## config.mk

```make
export PLATFORM = asap7
export DESIGN_NAME = spike_decoder_pl
export DESIGN_NICKNAME = d
export VERILOG_FILES = /design/src/rtl/spike_decoder_pl.sv
export SDC_FILE = /design/constraint.sdc
export NUM_CORES = 1
export LEC_CHECK = 0
export BUFFER_PORTS_ARGS = -buffer_cell BUFx2_ASAP7_75t_R
export CORE_ASPECT_RATIO = 1.1
export CORE_MARGIN = 1
export CORE_UTILIZATION = 35
export CORNER = WC
export CTS_BUF_LIST = BUFx2_ASAP7_75t_R
export DETAILED_ROUTE_END_ITERATION = 12
export GPL_TIMING_DRIVEN = 0
export PLACE_DENSITY = 0.62
export SYNTH_ARGS = -nofsm -noshare
export SYNTH_HDL_FRONTEND = slang
export SYNTH_SLANG_ARGS = --single-unit
```

## constraint.sdc

```tcl
# times in ps, capacitances in fF
create_clock -name clk -period 609 [get_ports clk]
set_clock_uncertainty 5 [all_clocks]
set_input_delay 60.9 -clock clk [delete_from_list [all_inputs] [get_ports clk]]
set_output_delay 60.9 -clock clk [all_outputs]
set_load 1 [all_outputs]
```

## src/rtl/spike_decoder_pl.sv

```systemverilog
// spike_decoder_pl: captures an N_NUM-bit spike vector on entry to the SYN_ACCU
// controller state and streams it LANES spikes per beat over valid/ready, with the
// register-file address of each group. Optional zero-skip drops empty groups and
// ends the pass once no spikes remain. accu_fin pulses for one cycle at pass end.
//
// Ports:
//   clk              clock, rising edge
//   rst              asynchronous active-low reset
//   state            controller state
//   spike_stream_in  spike vector, bit i = neuron i (sampled at load)
//   skip_en          zero-skip request (sampled at load)
//   out_ready        downstream accepts the current beat
//   out_valid        spike/rf_addr hold a valid beat
//   spike            spike bits of the current group, bit 0 = lowest neuron
//   rf_addr          neuron index of spike[0]
//   accu_fin         one-cycle pulse at end of pass
//   busy             high in SHIFT and FIN
module spike_decoder_pl #(
    parameter int unsigned          N_NUM         = 32,
    parameter int unsigned          LANES         = 2,
    parameter int unsigned          STATE_W       = 3,
    parameter logic [STATE_W-1:0]   SYN_ACCU_CODE = 3'b010
) (
    input  logic                       clk,
    input  logic                       rst,
    input  logic [STATE_W-1:0]         state,
    input  logic [N_NUM-1:0]           spike_stream_in,
    input  logic                       skip_en,
    input  logic                       out_ready,
    output logic                       out_valid,
    output logic [LANES-1:0]           spike,
    output logic [$clog2(N_NUM)-1:0]   rf_addr,
    output logic                       accu_fin,
    output logic                       busy
);

    localparam int unsigned GROUPS = N_NUM / LANES;
    localparam int unsigned AW     = $clog2(N_NUM);
    localparam int unsigned GW     = $clog2(GROUPS + 1);

    // Elaboration-time parameter sanity
    if ((N_NUM % LANES) != 0) begin : g_bad_nnum
        $error("spike_decoder_pl: N_NUM must be a multiple of LANES");
    end
    if ((LANES == 0) || (LANES > N_NUM) || ((LANES & (LANES - 1)) != 0)) begin : g_bad_lanes
        $error("spike_decoder_pl: LANES must be a power of two in 1..N_NUM");
    end

    typedef enum logic [1:0] {
        IDLE  = 2'd0,
        SHIFT = 2'd1,
        FIN   = 2'd2,
        DONE  = 2'd3
    } fsm_t;

    fsm_t               fsm_q, fsm_d;
    logic [N_NUM-1:0]   shift_reg, shift_d;
    logic [AW-1:0]      addr_d;
    logic [GW-1:0]      grp_cnt, grp_d;
    logic               skip_q, skip_d;
    logic [STATE_W-1:0] state_q;
    logic               out_valid_d;
    logic [LANES-1:0]   spike_d;
    logic               accu_fin_d;
    logic               busy_d;

    logic               in_accu_c;
    logic               entry_c;
    logic               last_grp_c;
    logic [N_NUM-1:0]   shifted_c;

    assign in_accu_c  = (state == SYN_ACCU_CODE);
    assign entry_c    = in_accu_c && (state_q != SYN_ACCU_CODE);
    assign last_grp_c = (grp_cnt == GW'(GROUPS - 1));
    assign shifted_c  = shift_reg >> LANES;

    // State and output registers
    always_ff @(posedge clk or negedge rst) begin
        if (!rst) begin
            fsm_q     <= IDLE;
            shift_reg <= '0;
            rf_addr   <= '0;
            grp_cnt   <= '0;
            skip_q    <= 1'b0;
            state_q   <= '0;
            out_valid <= 1'b0;
            spike     <= '0;
            accu_fin  <= 1'b0;
            busy      <= 1'b0;
        end else begin
            fsm_q     <= fsm_d;
            shift_reg <= shift_d;
            rf_addr   <= addr_d;
            grp_cnt   <= grp_d;
            skip_q    <= skip_d;
            state_q   <= state;
            out_valid <= out_valid_d;
            spike     <= spike_d;
            accu_fin  <= accu_fin_d;
            busy      <= busy_d;
        end
    end

    // Next-state and next-output logic; outputs are registered from the next values
    always_comb begin
        fsm_d   = fsm_q;
        shift_d = shift_reg;
        addr_d  = rf_addr;
        grp_d   = grp_cnt;
        skip_d  = skip_q;

        unique case (fsm_q)
            IDLE: begin
                if (entry_c) begin
                    shift_d = spike_stream_in;
                    addr_d  = '0;
                    grp_d   = '0;
                    skip_d  = skip_en;
                    fsm_d   = SHIFT;
                end
            end
            SHIFT: begin
                if (!in_accu_c) begin
                    fsm_d = IDLE;
                end else if (skip_q && (shift_reg == '0)) begin
                    fsm_d = FIN;
                end else if (skip_q && (shift_reg[LANES-1:0] == '0)) begin
                    shift_d = shifted_c;
                    addr_d  = rf_addr + AW'(LANES);
                    grp_d   = grp_cnt + GW'(1);
                    if (last_grp_c) fsm_d = FIN;
                end else if (out_valid && out_ready) begin
                    shift_d = shifted_c;
                    addr_d  = rf_addr + AW'(LANES);
                    grp_d   = grp_cnt + GW'(1);
                    // With zero-skip, finish as soon as the last spike has been sent
                    if (last_grp_c || (skip_q && (shifted_c == '0))) fsm_d = FIN;
                end
            end
            FIN: begin
                fsm_d = in_accu_c ? DONE : IDLE;
            end
            DONE: begin
                if (!in_accu_c) fsm_d = IDLE;
            end
            default: begin
                fsm_d = IDLE;
            end
        endcase

        // Datapath returns to zero whenever the block goes idle
        if (fsm_d == IDLE) begin
            shift_d = '0;
            addr_d  = '0;
            grp_d   = '0;
        end

        // A beat is offered unless zero-skip will drop the pending group
        out_valid_d = (fsm_d == SHIFT) && (!skip_d || (shift_d[LANES-1:0] != '0));
        spike_d     = out_valid_d ? shift_d[LANES-1:0] : '0;
        accu_fin_d  = (fsm_d == FIN);
        busy_d      = (fsm_d == SHIFT) || (fsm_d == FIN);
    end

endmodule

```

## asap7_excerpts/config.mk

```make
# From asap7/config.mk (excerpt)
# The design's config.mk overrides what is set with ?=.
export DONT_USE_CELLS          = *x1p*_ASAP7* *xp*_ASAP7*
export DONT_USE_CELLS          += SDF* ICG*
export IO_PLACER_H             ?= M4
export IO_PLACER_V             ?= M5
export MIN_ROUTING_LAYER       ?= M2
export MIN_CLK_ROUTING_LAYER   ?= M4
export MAX_ROUTING_LAYER       ?= M7
```

## asap7_excerpts/tech.lef

```lef
# From asap7/lef/asap7_tech_1x_201209.lef (excerpt)
LAYER M2
  TYPE ROUTING ;
  DIRECTION HORIZONTAL ;
  WIDTH 0.018 ;
  PITCH 0.045 0.036 ;
END M2
LAYER M3
  TYPE ROUTING ;
  DIRECTION VERTICAL ;
  PITCH 0.036 ;
  WIDTH 0.018 ;
END M3
LAYER M4
  TYPE ROUTING ;
  DIRECTION HORIZONTAL ;
  PITCH 0.048 ;
  WIDTH 0.024 ;
END M4
LAYER M5
  TYPE ROUTING ;
  DIRECTION VERTICAL ;
  PITCH 0.048 ;
  WIDTH 0.024 ;
END M5
LAYER M6
  TYPE ROUTING ;
  DIRECTION HORIZONTAL ;
  PITCH 0.064 ;
  WIDTH 0.032 ;
END M6
LAYER M7
  TYPE ROUTING ;
  DIRECTION VERTICAL ;
  PITCH 0.064 ;
  WIDTH 0.032 ;
  TYPE ROUTING ;
  DIRECTION VERTICAL ;
END M7
# From asap7/lef/asap7sc7p5t_28_R_1x_220121a.lef (excerpt)
SITE asap7sc7p5t
  CLASS CORE ;
  SIZE 0.054 BY 0.270 ;
END asap7sc7p5t
```

## asap7_excerpts/setRC.tcl

```tcl
# From asap7/setRC.tcl (excerpt)
# kohm/um and fF/um, for estimates until the routed wires are extracted.
set_layer_rc -layer M2 -resistance 4.62311E-02 -capacitance 1.84542E-01
set_layer_rc -layer M3 -resistance 3.63251E-02 -capacitance 1.53955E-01
set_layer_rc -layer M4 -resistance 2.03083E-02 -capacitance 1.89434E-01
set_layer_rc -layer M5 -resistance 1.93005E-02 -capacitance 1.71593E-01
set_layer_rc -layer M6 -resistance 1.18619E-02 -capacitance 1.76146E-01
set_layer_rc -layer M7 -resistance 1.25311E-02 -capacitance 1.47030E-01
set_wire_rc -signal -resistance 3.23151E-02 -capacitance 1.73323E-01
set_wire_rc -clock -resistance 5.13971E-02 -capacitance 1.44549E-01
```

## asap7_excerpts/cells.lib

```liberty
/* An excerpt, not the whole library; the values are those that the flow read. Cells: for some kinds
   of gate, the type with the most instances after synthesis of the first run. Some cells of the
   worst setup path after layout of the first run are included. Delay tables are given for some arcs
   of that path, cut to the rows and columns near its slews and loads. All files have the units and
   conditions of the first. Other cells, attributes and tables are omitted. */
/* asap7/lib/NLDM/asap7sc7p5t_AO_RVT_SS_nldm_211120.lib.gz */
library (asap7sc7p5t_AO_RVT_SS_nldm_211120) {
  delay_model : table_lookup;
  capacitive_load_unit (1,ff);
  leakage_power_unit : "1pW";
  time_unit : "1ps";
  voltage_unit : "1V";
  input_threshold_pct_fall : 50;
  input_threshold_pct_rise : 50;
  nom_temperature : 100;
  nom_voltage : 0.63;
  output_threshold_pct_fall : 50;
  output_threshold_pct_rise : 50;
  slew_lower_threshold_pct_fall : 10;
  slew_lower_threshold_pct_rise : 10;
  slew_upper_threshold_pct_fall : 90;
  slew_upper_threshold_pct_rise : 90;
  operating_conditions (PVT_0P63V_100C) {
    process : 1;
    temperature : 100;
    voltage : 0.63;
  }
  cell (AO21x1_ASAP7_75t_R) {
    area : 0.08748;
    leakage_power () {
      value : 1595.57;
    }
    pin (Y) {
      direction : output;
      function : "(A1 * A2) + (B)";
    }
    pin (A1) {
      direction : input;
      capacitance : 0.514506;
    }
    pin (A2) {
      direction : input;
      capacitance : 0.528252;
    }
    pin (B) {
      direction : input;
      capacitance : 0.529141;
    }
  }
}
/* asap7/lib/NLDM/asap7sc7p5t_INVBUF_RVT_SS_nldm_220122.lib.gz */
library (asap7sc7p5t_INVBUF_RVT_SS_nldm_211120) {
  lu_table_template (delay_template_7x7_x1) {
    variable_1 : input_net_transition;
    variable_2 : total_output_net_capacitance;
  }
  cell (BUFx2_ASAP7_75t_R) {
    area : 0.0729;
    leakage_power () {
      value : 1885.9;
    }
    pin (Y) {
      direction : output;
      function : "A";
    }
    pin (A) {
      direction : input;
      capacitance : 0.5065;
    }
  }
  cell (BUFx6f_ASAP7_75t_R) {
    area : 0.1458;
    pin (Y) {
      direction : output;
      function : "A";
      timing () {
        related_pin : "A";
        timing_sense : positive_unate;
        timing_type : combinational;
        cell_rise (delay_template_7x7_x1) {
          index_1 ("20, 40");
          index_2 ("5.76, 11.52");
          values ( \
            "29.8465, 36.5101", \
            "36.4116, 43.1712" \
          );
        }
      }
    }
    pin (A) {
      direction : input;
      capacitance : 1.11924;
    }
  }
  cell (INVx1_ASAP7_75t_R) {
    area : 0.04374;
    leakage_power () {
      value : 707.158;
    }
    pin (Y) {
      direction : output;
      function : "!A";
    }
    pin (A) {
      direction : input;
      capacitance : 0.578766;
    }
  }
}
/* asap7/lib/NLDM/asap7sc7p5t_OA_RVT_SS_nldm_211120.lib.gz */
library (asap7sc7p5t_OA_RVT_SS_nldm_211120) {
  lu_table_template (delay_template_7x7_x1) {
    variable_1 : input_net_transition;
    variable_2 : total_output_net_capacitance;
  }
  cell (OA21x2_ASAP7_75t_R) {
    area : 0.10206;
    leakage_power () {
      value : 2495.68;
    }
    pin (Y) {
      direction : output;
      function : "(A1 * B) + (A2 * B)";
    }
    pin (A1) {
      direction : input;
      capacitance : 0.513005;
    }
    pin (A2) {
      direction : input;
      capacitance : 0.542924;
    }
    pin (B) {
      direction : input;
      capacitance : 0.531608;
    }
  }
  cell (OAI21x1_ASAP7_75t_R) {
    area : 0.11664;
    pin (Y) {
      direction : output;
      function : "(!A1 * !A2) + (!B)";
      timing () {
        related_pin : "A2";
        timing_sense : negative_unate;
        timing_type : combinational;
        cell_fall (delay_template_7x7_x1) {
          index_1 ("20, 40, 80");
          index_2 ("0.72, 1.44, 2.88, 5.76");
          values ( \
            "14.9205, 18.25, 24.5321, 37.1609", \
            "18.8855, 22.7291, 29.7873, 42.5537", \
            "24.6344, 29.6402, 38.1555, 52.697" \
          );
        }
      }
    }
    pin (A1) {
      direction : input;
      capacitance : 1.02824;
    }
    pin (A2) {
      direction : input;
      capacitance : 0.874367;
    }
    pin (B) {
      direction : input;
      capacitance : 1.16756;
    }
  }
}
/* asap7/lib/NLDM/asap7sc7p5t_SEQ_RVT_SS_nldm_220123.lib */
library (asap7sc7p5t_SEQ_RVT_SS_nldm_220123) {
  lu_table_template (delay_template_7x7) {
    variable_1 : input_net_transition;
    variable_2 : total_output_net_capacitance;
  }
  cell (DFFASRHQNx1_ASAP7_75t_R) {
    area : 0.37908;
    leakage_power () {
      value : 4004.39;
    }
    pin (QN) {
      direction : output;
      function : "IQN";
      timing () {
        related_pin : "CLK";
        timing_sense : non_unate;
        timing_type : rising_edge;
        cell_rise (delay_template_7x7) {
          index_1 ("40, 80");
          index_2 ("1.44, 2.88");
          values ( \
            "96.0466, 109.524", \
            "106.946, 120.426" \
          );
        }
      }
    }
    pin (CLK) {
      direction : input;
      capacitance : 0.433982;
    }
    pin (D) {
      direction : input;
      capacitance : 0.527811;
    }
    pin (RESETN) {
      direction : input;
      capacitance : 0.704025;
    }
    pin (SETN) {
      direction : input;
      capacitance : 1.02641;
    }
    ff (IQN,IQNN) {
      clear : "!SETN";
      clocked_on : "CLK";
      next_state : "!D";
      preset : "!RESETN";
    }
  }
}
/* asap7/lib/NLDM/asap7sc7p5t_SIMPLE_RVT_SS_nldm_211120.lib.gz */
library (asap7sc7p5t_SIMPLE_RVT_SS_nldm_211120) {
  lu_table_template (delay_template_7x7_x1) {
    variable_1 : input_net_transition;
    variable_2 : total_output_net_capacitance;
  }
  cell (AND5x1_ASAP7_75t_R) {
    area : 0.11664;
    pin (Y) {
      direction : output;
      function : "(A * B * C * D * E)";
      timing () {
        related_pin : "A";
        timing_sense : positive_unate;
        timing_type : combinational;
        cell_rise (delay_template_7x7_x1) {
          index_1 ("10, 20, 40");
          index_2 ("5.76, 11.52, 23.04");
          values ( \
            "85.2722, 123.07, 196.967", \
            "87.4629, 125.267, 199.185", \
            "92.9698, 130.766, 204.685" \
          );
        }
      }
    }
    pin (A) {
      direction : input;
      capacitance : 0.481024;
    }
    pin (B) {
      direction : input;
      capacitance : 0.433086;
    }
    pin (C) {
      direction : input;
      capacitance : 0.431762;
    }
    pin (D) {
      direction : input;
      capacitance : 0.431474;
    }
    pin (E) {
      direction : input;
      capacitance : 0.469494;
    }
  }
}
```

# [The excerpt's cells in the synthesized netlist of the first run]
[synth_cells_by_type] lib_cell="DFFASRHQNx1" count=52 total_area_um2=19.712
[synth_cells_by_type] lib_cell="INVx1" count=47 total_area_um2=2.056
[synth_cells_by_type] lib_cell="AO21x1" count=40 total_area_um2=3.499
[synth_cells_by_type] lib_cell="OA21x2" count=35 total_area_um2=3.572
[synth_cells_by_type] lib_cell="BUFx2" count=20 total_area_um2=1.458
[synth_cells_by_type] lib_cell="AND5x1" count=6 total_area_um2=0.700
[synth_cells_by_type] lib_cell="BUFx6f" count=5 total_area_um2=0.729
[synth_cells_by_type] lib_cell="OAI21x1" count=5 total_area_um2=0.583
[synth_cells_by_type] lib_cell="other types (17)" count=98 total_area_um2=10.293
[synth_cells_by_type] lib_cell="all cells" count=308 total_area_um2=42.603

# [Worst setup path after layout of the first run, arc by arc]
# Extracted parasitics: loads include the wires, and delays are computed at the effective capacitance, not at the whole load.
[layout_path_start] kind="reg-to-reg" launch_clk_at_ps=89.3
[layout_arcs] lib_cell="DFFASRHQNx1" arc="CLK->QN" edges="rise->rise" input_wire_delay_ps=0.0 input_transition_ps=71.4 fanout=3 output_load_fF=2.47 arc_delay_ps=114.1
[layout_arcs] lib_cell="AND4x1" arc="D->Y" edges="rise->rise" input_wire_delay_ps=0.1 input_transition_ps=56.9 fanout=1 output_load_fF=0.98 arc_delay_ps=54.4
[layout_arcs] lib_cell="AND5x1" arc="E->Y" edges="rise->rise" input_wire_delay_ps=0.1 input_transition_ps=26.8 fanout=2 output_load_fF=1.64 arc_delay_ps=68.9
[layout_arcs] lib_cell="AND5x1" arc="A->Y" edges="rise->rise" input_wire_delay_ps=0.3 input_transition_ps=37.4 fanout=1 output_load_fF=0.99 arc_delay_ps=60.9
[layout_arcs] lib_cell="OAI21x1" arc="A2->Y" edges="rise->fall" input_wire_delay_ps=0.1 input_transition_ps=28.4 fanout=3 output_load_fF=2.71 arc_delay_ps=25.9
[layout_arcs] lib_cell="NAND2x1" arc="B->Y" edges="fall->rise" input_wire_delay_ps=0.2 input_transition_ps=37.1 fanout=2 output_load_fF=1.78 arc_delay_ps=30.6
[layout_arcs] lib_cell="BUFx6f" arc="A->Y" edges="rise->rise" input_wire_delay_ps=0.1 input_transition_ps=36.9 fanout=10 output_load_fF=9.59 arc_delay_ps=39.5
[layout_arcs] lib_cell="BUFx6f" arc="A->Y" edges="rise->rise" input_wire_delay_ps=0.9 input_transition_ps=30.2 fanout=10 output_load_fF=6.65 arc_delay_ps=33.9
[layout_arcs] lib_cell="OA21x2" arc="A1->Y" edges="rise->rise" input_wire_delay_ps=0.9 input_transition_ps=22.8 fanout=1 output_load_fF=0.65 arc_delay_ps=32.9
[layout_path_end] arrival_ps=553.5 required_ps=666.0 slack_ps=112.5

==> results.py, run 1 <==
metrics = {
    "outcome": {
        "status": "complete, no violations",
    },
    "drt": {
        "wl_per_cell_um": 1.95,
        "drtAntennaViolNets": 0,
        "drt_wl_total_um": 993,
        "dr.pass1.iters": 4,
        "via_count": 3439,
        "drt-m2-wl_um": 356,
        "viasPerCell": 6.74,
        "wl_m4_um": 97,
        "post-route-drc-count": 0,
        "dr.first_iter.drc_count": 99,
        "m3_length_um": 508,
    },
    "synth": {
        "ys_warn_count": 1,
        "synthArstFlopShare": 1.00,
        "syn_area_um2": 42.6,
        "ys.flop_type": "DFFASRHQNx1",
        "ys_ff_latch": 52,
        "synth_most_common_cell": "DFFASRHQNx1",
        "syn-mean-instance-area_um2": 0.138,
        "synth_top_cells_by_count": "DFFASRHQNx1 (52), INVx1 (47), AO21x1 (40), OA21x2 (35), AO32x1 (30)",
        "synth_cell_types": 25,
        "synth.largest_area_cell": "DFFASRHQNx1",
        "synth_top_area_frac": 0.463,
        "synthCells": 308,
        "yosys-top-cells-area": "DFFASRHQNx1 (46%), OA21x2 (8.4%), AO21x1 (8.2%)",
        "yosysSeqAreaShare": 0.463,
    },
    "clock_network": {
        "clkTransAtPathRegs_ps": 75,
        "htree_num_levels": 2,
        "cts_buffers": 5,
        "clockBufferDepth": 2,
        "cts_tree": "done",
        "postCtsSetupBuffers": 0,
        "cts-root-buf": "BUFx2",
        "insertion_delay_ps": 91,
        "cts_sinks": 52,
    },
    "floorplan": {
        "die_area_um2": 170,
        "coreArea_um2": 119,
        "placementRows": 42,
        "die_w_um": 12.5,
        "die_h_um": 13.6,
        "start_util": 0.359,
        "ios": 49,
    },
    "placed_design": {
        "gp_congestion": 0.539,
        "portBuffers": 47,
        "place_hpwl_um": 742,
    },
    "setup_path": {
        "endpoint_kind": "register",
        "r2r_end": "shift_reg[7]",
        "ff2ff_setup_slack_ps": 112,
        "crit_fanout": 10,
        "crit_family": "simple AND/OR/NAND/NOR gates",
        "cp_cell_sequence": "AND4x1, AND5x1, AND5x1, OAI21x1, NAND2x1, BUFx6f, BUFx6f, OA21x2",
        "critPathKind": "reg -> reg",
        "ff2ff_path_depth": 8,
        "arrival_ps": 554,
        "slowest_delay_ps": 114,
        "critPathBufInv": 2,
        "reg2reg_from": "shift_reg[2]",
        "cp.required_ps": 666,
        "start_kind": "register",
        "critPathSlowestCell": "DFFASRHQNx1",
    },
    "grt": {
        "grt-ovfl-total": 0,
        "grt_pass1_vias": 3317,
        "grt_pass1_wl_um": 1600,
        "grt_max_degree": 22,
        "groute.usage.overall": 0.0746,
    },
    "cells_and_area": {
        "syn_to_final_growth_pct": 23.3,
        "num_antenna_cells": 0,
        "n_fill_cell": 624,
        "largest_reg_flops": 32,
        "final_nets": 465,
        "final_util": 0.442,
        "layout-drive-gt1-share": 0.326,
    },
    "timing": {
        "fin_crit_sh": 0.815,
        "setup-tns-final_ps": 0,
        "layout_min_cycle_time_ps": 497,
        "hold_viol": 0,
        "setup_viol": 0,
        "grt_setup_unrepaired": "no",
        "final_max_slew_viol_count": 0,
        "slew_headroom": 0.651,
        "worstMarginPinSlew_ps": 112,
        "max_freq_ghz": 2.01,
    },
    "power_and_ir_drop": {
        "p_leak_uw": 0.608,
        "p_switching_uw": 41.2,
        "ir_drop_v": 0.00103,
        "power_density_mw_per_mm2": 2130,
        "intPower_uw": 70.2,
        "combPwrFrac": 0.249,
        "switching_share": 0.368,
        "power_frac_seq": 0.458,
        "power.share.clock": 0.292,
    },
    "hold_path": {
        "hold_path.class": "in -> reg",
        "min_to": "skip_q",
        "min_path_cells": 3,
        "min_from": "skip_en",
    },
    "run": {
        "drv_cap": 0,
    },
}
[what timing repair did]
item	4_1_cts	5_1_grt
hold endpoints to repair	21	0
hold buffers	11	0
endpoints found under the setup margin	0	0
resized for setup	0	0
[cells in the final DEF (no fill, tap or decap), types with 4 or more instances in the layout]
cell / netlist / routed
OR2x2: 5 / 5
TIEHIx1: 1 / 52
OA211x2: 4 / 4
BUFx2: 20 / 82
AO21x1: 40 / 40
OR3x1: 8 / 8
OAI21x1: 5 / 5
NOR2x1: 10 / 10
OA21x2: 35 / 35
NAND2x1: 9 / 9
AOI21x1: 4 / 4
BUFx6f: 5 / 5
AND4x1: 8 / 8
INVx1: 47 / 47
AND5x1: 6 / 6
AND3x1: 6 / 6
DFFASRHQNx1: 52 / 52
AO32x1: 30 / 30
[worst max path at each step]
| stage | start | end | slack (ps) | cells past startpoint |
|---|---|---|---|---|
| final | shift_reg[2] | shift_reg[7] | 112 | 8 |
| after global routing | shift_reg[2] | shift_reg[7] | 100 | 8 |
| after CTS | shift_reg[2] | shift_reg[15] | 113 | 8 |
| after detailed placement | shift_reg[2] | shift_reg[15] | 129 | 8 |
| after global placement | shift_reg[2] | shift_reg[15] | 131 | 8 |
| after floorplan | shift_reg[2] | shift_reg[10] | 166 | 8 |
[per-layer routing]
metal | track usage | part of all wire | up-vias
M1 | - | - | 1277
M2 | 0.161 | 0.36 | 1917
M3 | 0.159 | 0.51 | 213
M4 | 0.0226 | 0.098 | 32
M5 | 0.0201 | 0.030 | 0
M6 | 0 | 0 | 0
M7 | 0 | 0 | -
[tightest hold or removal path: cells and delay by family]
| kind | cells | cell delay (ps) |
|---|---|---|
| AOI/OAI and AO/OA | 1 | 24 |
| buffers and inverters | 1 | 25 |
| and+or+nand+nor | 1 | 34 |
[area by class of cell]
cell class                 count  area, um^2  area share
tie                           53        2.32      0.0441
inverter                      47        2.06      0.0391
multi-input combinational    181        18.3       0.348
buffer                        26        2.45      0.0466
tap                           84        2.45      0.0466
clock inverter                 2       0.146     0.00278
clock buffer                   5       0.365     0.00694
sequential                    52        19.7       0.375
timing repair buffer          60        4.74      0.0902
[per-stage QoR]
step / setup WS, ps / hold WS (ps) / std cells / power (uW) / cell area [um^2]
final: 112 / 9.37 / 510 / 112 / 52.5
after global routing: 100 / 2.34 / 510 / 117 / 52.5
after CTS: 113 / 6.16 / 510 / 112 / 52.5
after detailed placement: 129 / 65.6 / 492 / 79.7 / 51.2
after global placement: 131 / 65.5 / 490 / 78.8 / 50.7
after floorplan: 166 / 27.7 / 359 / 70.8 / 44.8
[cells by family (layout without fill, tap and decap cells)]
group           count (synthesis)  count (layout)  share of synthesized area
simple gates                   57              57                      0.126
buf+inv                        73             140                      0.106
compound gates                124             124                      0.303
other cells                     2              53                    0.00205
flops                          52              52                      0.463
[power groups by stage]
stage	logic (uW)	clock network (uW)	registers, uW
2_1_floorplan	18.1	0	52.7
3_3_place_gp	25.9	0	52.9
3_5_place_dp	26.8	0	52.9
4_1_cts	27.8	33.3	51.3
5_1_grt	29.5	35.8	51.5
6_report	27.9	32.7	51.3
(Power assumes the default switching activity.)
==> run 2: changes to the inputs <==
==> constraint.sdc (replaced) <==
# times in ps, capacitances in fF
create_clock -name clk -period 520 [get_ports clk]
set_clock_uncertainty 5 [all_clocks]
set_input_delay 52 -clock clk [delete_from_list [all_inputs] [get_ports clk]]
set_output_delay 52 -clock clk [all_outputs]
set_load 1 [all_outputs]
==> results.py, run 2 (synthesis results as in run 1) <==
metrics = {
    "timing": {
        "layout_min_cycle_time_ps": 498,
        "max_freq_ghz": 2.01,
        "setup_viol": 0,
        "hold_viol": 0,
        "grt_setup_unrepaired": "no",
        "fin_crit_sh": 0.958,
        "worstMarginPinSlew_ps": 110,
        "setup-tns-final_ps": 0,
        "slew_headroom": 0.655,
        "final_max_slew_viol_count": 0,
        "fin_ws_ps": 22.1,
    },
    "cells_and_area": {
        "syn_to_final_growth_pct": 27.4,
        "layout-drive-gt1-share": 0.362,
        "largest_reg_flops": 32,
        "fin_cells": 534,
        "final_common_cell": "BUFx2",
        "n_fill_cell": 622,
        "final_nets": 489,
        "final_cell_mix": "BUFx2 (106), DFFASRHQNx1 (52), TIEHIx1 (52)",
        "num_antenna_cells": 0,
    },
    "placed_design": {
        "place_hpwl_um": 742,
        "portBuffers": 47,
        "dp.cells": 492,
        "gp_congestion": 0.539,
        "dp_slack_ps": 39.7,
    },
    "floorplan": {
        "die_area_um2": 170,
        "ios": 49,
        "placementRows": 42,
        "die_w_um": 12.5,
        "start_util": 0.359,
        "coreArea_um2": 119,
        "die_h_um": 13.6,
    },
    "power_and_ir_drop": {
        "ir_drop_v": 0.00123,
        "power_density_mw_per_mm2": 2460,
        "p_leak_uw": 0.630,
        "total_power_uw": 134,
    },
    "clock_network": {
        "cts_buffers": 5,
        "cts-root-buf": "BUFx2",
        "clkTransAtPathRegs_ps": 75,
        "cts_tree": "done",
        "postCtsSetupBuffers": 0,
        "clockBufferDepth": 2,
        "insertion_delay_ps": 91,
        "htree_num_levels": 2,
        "cts_sinks": 52,
    },
    "drt": {
        "drtAntennaViolNets": 0,
        "post-route-drc-count": 0,
        "via_count": 3551,
        "wl_m4_um": 100,
        "dr.first_iter.drc_count": 75,
        "viasPerCell": 6.65,
        "dr.pass1.iters": 4,
        "m3_length_um": 520,
        "wl_per_cell_um": 1.89,
        "routed.top_layer": "M5",
        "drt_wl_total_um": 1010,
        "drt-m2-wl_um": 358,
    },
    "grt": {
        "grt-ovfl-total": 0,
        "grt_pass1_vias": 3339,
        "groute.usage.overall": 0.0753,
        "grt_pass1_wl_um": 1620,
        "grt_max_degree": 22,
    },
    "hold_path": {
        "hold_path.class": "in -> reg",
    },
    "outcome": {
        "status": "complete, no violations",
    },
    "setup_path": {
        "critPathKind": "reg -> reg",
        "crit_fanout": 10,
        "start_kind": "register",
        "endpoint_kind": "register",
        "cp.required_ps": 577,
        "arrival_ps": 555,
        "ff2ff_setup_slack_ps": 22,
    },
    "run": {
        "drv_cap": 0,
    },
}
[run 2: cell count changes in the layout (fill, tap and decap cells not counted), sizes merged]
cell / change
BUF: +24
[run 2: power by group]
part	total, uW	leakage, uW	internal (uW)	switching [uW]
clock	38.5	0.00684	9.06	29.4
sequential	60.1	0.0992	58.4	1.57
combinational	35.0	0.524	16.5	18.0
[run 2: through the flow]
step,area [um^2],utilization,hold WS [ps]
6_report,54.3,0.457,6.85
4_1_cts,52.8,0.444,0.632
2_1_floorplan,44.8,-,18.8
5_1_grt,54.3,0.457,0.404
3_3_place_gp,50.7,0.427,56.6
3_5_place_dp,51.2,0.431,56.7
[run 2: what timing repair did]
action / in CTS / in global routing
hold endpoints to repair: 21 / 21
setup endpoints to repair: 0 / 0
resized for setup: 0 / 0
hold buffers: 14 / 21
[run 2: critical path, stage by stage (launching register included)]
cell and delay (ps):
DFFASRHQNx1 115, AND4x1 54, AND5x1 69, AND5x1 61, OAI21x1 26, NAND2x1 31, BUFx6f 40, BUFx6f 34
OA21x2 33
[run 2: worst paths after layout]
path                                 endpoint  depth (start not counted)           startpoint
worst max-delay path             shift_reg[7]                          8         shift_reg[2]
worst min-delay path            shift_reg[18]                          3  spike_stream_in[18]
worst max register to register   shift_reg[7]                          8         shift_reg[2]
worst min register to register     rf_addr[2]                          1           rf_addr[2]
max in group asynchronous       shift_reg[13]                          5                  rst
min in group asynchronous        shift_reg[2]                          4                  rst
[run 2: routing by layer]
layer	GRT usage	up-vias
M3	0.161	228
M6	0	0
M2	0.162	1966
M1	-	1325
M4	0.0226	32
M5	0.0201	0
M7	0	-
[run 2: cell type report]
class | count | area [um^2] | share of cell area
clock inverters | 2 | 0.146 | 0.00269
inverters | 47 | 2.06 | 0.0379
tie cells | 53 | 2.32 | 0.0427
clock buffers | 5 | 0.365 | 0.00672
repair buffers | 84 | 6.49 | 0.120
plain buffers | 26 | 2.45 | 0.0451
multi-input cells | 181 | 18.3 | 0.337
well taps | 84 | 2.45 | 0.0451
flip-flops and latches | 52 | 19.7 | 0.363
==> run 3: changes to the inputs <==
--- a/config.mk
+++ b/config.mk
@@ -13,7 +13,7 @@
 export CTS_BUF_LIST = BUFx2_ASAP7_75t_R
 export DETAILED_ROUTE_END_ITERATION = 12
 export GPL_TIMING_DRIVEN = 0
-export PLACE_DENSITY = 0.62
+export PLACE_DENSITY = 0.65
 export SYNTH_ARGS = -nofsm -noshare
 export SYNTH_HDL_FRONTEND = slang
 export SYNTH_SLANG_ARGS = --single-unit
==> results.py, run 3 (synthesis results as in run 1) <==
metrics = {
    "outcome": {
        "status": "complete, no violations",
    },
    "floorplan": {
        "die_h_um": 13.6,
        "ios": 49,
        "placementRows": 42,
        "die_w_um": 12.5,
        "start_util": 0.359,
        "die_area_um2": 170,
        "coreArea_um2": 119,
    },
    "timing": {
        "hold_viol": 0,
        "fin_crit_sh": 0.960,
        "slew_headroom": 0.728,
        "max_freq_ghz": 2.00,
        "worstMarginPinSlew_ps": 86.9,
        "layout_min_cycle_time_ps": 499,
        "setup_viol": 0,
        "hold_slack_ps": 6.08,
        "setup-tns-final_ps": 0,
        "grt_setup_unrepaired": "no",
        "fin_ws_ps": 20.6,
        "final_max_slew_viol_count": 0,
    },
    "placed_design": {
        "dp_slack_ps": 41.4,
        "portBuffers": 47,
        "gp_congestion": 0.556,
        "place_hpwl_um": 741,
        "post_dp_cell_area_um2": 51.2,
    },
    "grt": {
        "grt-ovfl-total": 0,
        "grt_pass1_wl_um": 1580,
        "grt_pass1_vias": 3307,
        "groute.usage.overall": 0.0738,
        "grt_max_degree": 23,
    },
    "setup_path": {
        "reg2reg_from": "shift_reg[2]",
        "ff2ff_setup_slack_ps": 21,
        "arrival_ps": 560,
        "ff2ff_path_depth": 8,
        "crit_fanout": 10,
        "crit_family": "simple AND/OR/NAND/NOR gates",
        "endpoint_kind": "register",
        "start_kind": "register",
        "critPathCapture": "shift_reg[9]",
        "crit_cells": 8,
        "cp.required_ps": 581,
        "critPathKind": "reg -> reg",
        "cp_cell_sequence": "AND4x1, AND5x1, AND5x1, OAI21x1, NAND2x1, BUFx6f, BUFx6f, OA21x2",
        "slowest_delay_ps": 116,
        "startpoint": "shift_reg[2]",
        "critPathSlowestCell": "DFFASRHQNx1",
        "critPathBufInv": 2,
        "r2r_end": "shift_reg[9]",
    },
    "drt": {
        "drtAntennaViolNets": 0,
        "m3_length_um": 510,
        "dr.pass1.iters": 4,
        "wl_m4_um": 96,
        "wl_per_cell_um": 1.87,
        "drt_wl_total_um": 1000,
        "dr.first_iter.drc_count": 62,
        "post-route-drc-count": 0,
        "drt-m2-wl_um": 367,
        "via_count": 3499,
        "viasPerCell": 6.52,
    },
    "clock_network": {
        "htree_num_levels": 2,
        "clockBufferDepth": 2,
        "cts-root-buf": "BUFx2",
        "clkTransAtPathRegs_ps": 73,
        "cts_buffers": 5,
        "cts_tree": "done",
        "insertion_delay_ps": 90,
        "cts-resized-gates": 0,
        "cts_sinks": 52,
    },
    "cells_and_area": {
        "postLayoutCellArea_um2": 54.5,
        "num_antenna_cells": 0,
        "final_common_cell": "BUFx2",
        "largest_reg_flops": 32,
        "syn_to_final_growth_pct": 27.9,
        "final_nets": 491,
        "final_cell_mix": "BUFx2 (108), DFFASRHQNx1 (52), TIEHIx1 (52)",
        "layout-drive-gt1-share": 0.366,
    },
    "power_and_ir_drop": {
        "p_switching_uw": 49.6,
        "p_leak_uw": 0.633,
        "total_power_uw": 135,
        "switching_share": 0.368,
        "power_frac_seq": 0.446,
        "combPwrFrac": 0.261,
        "intPower_uw": 84.5,
        "ir_drop_v": 0.00114,
        "power.share.clock": 0.293,
        "power_density_mw_per_mm2": 2470,
    },
    "hold_path": {
        "hold_path.class": "in -> reg",
    },
    "run": {
        "drv_cap": 0,
    },
}
run 3: cell count changes in the layout (fill, tap and decap cells not counted):
cell and delta:
BUFx2 +2, INVx2 +1, BUFx12 -1, INVx4 -1
INVx3 +1, BUFx12f +1
run 3: how the worst min path moves through the flow:
| stage | startpoint | endpoint | slack (ps) | cells past startpoint |
|---|---|---|---|---|
| floorplan | rst | accu_fin | 19 | 0 |
| finish | spike_stream_in[26] | shift_reg[26] | 6 | 3 |
| global placement | state[2] | state_q[2] | 57 | 1 |
| global route | spike_stream_in[19] | shift_reg[19] | -0.3 | 3 |
| CTS | spike_stream_in[8] | shift_reg[8] | 0.8 | 3 |
| detailed placement | rst | rf_addr[3] | 55 | 1 |
run 3: power groups by stage:
stage / clock [uW] / sequential (uW) / combinational [uW]
floorplan: 0 / 61.7 / 21.1
global placement: 0 / 62.0 / 30.2
detailed placement: 0 / 62.0 / 31.4
CTS: 39.9 / 60.1 / 33.0
global route: 42.3 / 60.3 / 37.3
finish: 39.4 / 60.1 / 35.2
run 3: cell type report:
class	count	area (um^2)
fillers	635	64.3
flip-flops and latches	52	19.7
multi-input cells	181	18.3
repair buffers	86	6.66
plain buffers	26	2.45
well taps	84	2.45
tie cells	53	2.32
inverters	47	2.06
clock buffers	5	0.365
clock inverters	3	0.190
run 3: through the flow:
step                       util  std cells
after global placement    0.427        490
after floorplan               -        359
after detailed placement  0.431        492
final                     0.459        537
after CTS                 0.445        515
after global routing      0.459        537
run 3: worst register-to-register path, stage delays in order, from the launching register on:
cell and delay, ps:
DFFASRHQNx1 116, AND4x1 53, AND5x1 70, AND5x1 62
OAI21x1 27, NAND2x1 32, BUFx6f 40, BUFx6f 36
OA21x2 35
run 3: routing by layer:
layer,track usage,up-vias,part of all wire
M1,-,1330,-
M2,0.162,1910,0.37
M3,0.154,229,0.51
M4,0.0258,30,0.096
M5,0.0189,0,0.029
M6,0,0,0
M7,0,-,0
run 3: repair_timing:
action	CTS	global route
hold buffers	15	22
endpoints found under the hold margin	35	29
setup buffers	0	0
setup endpoints to repair	0	0
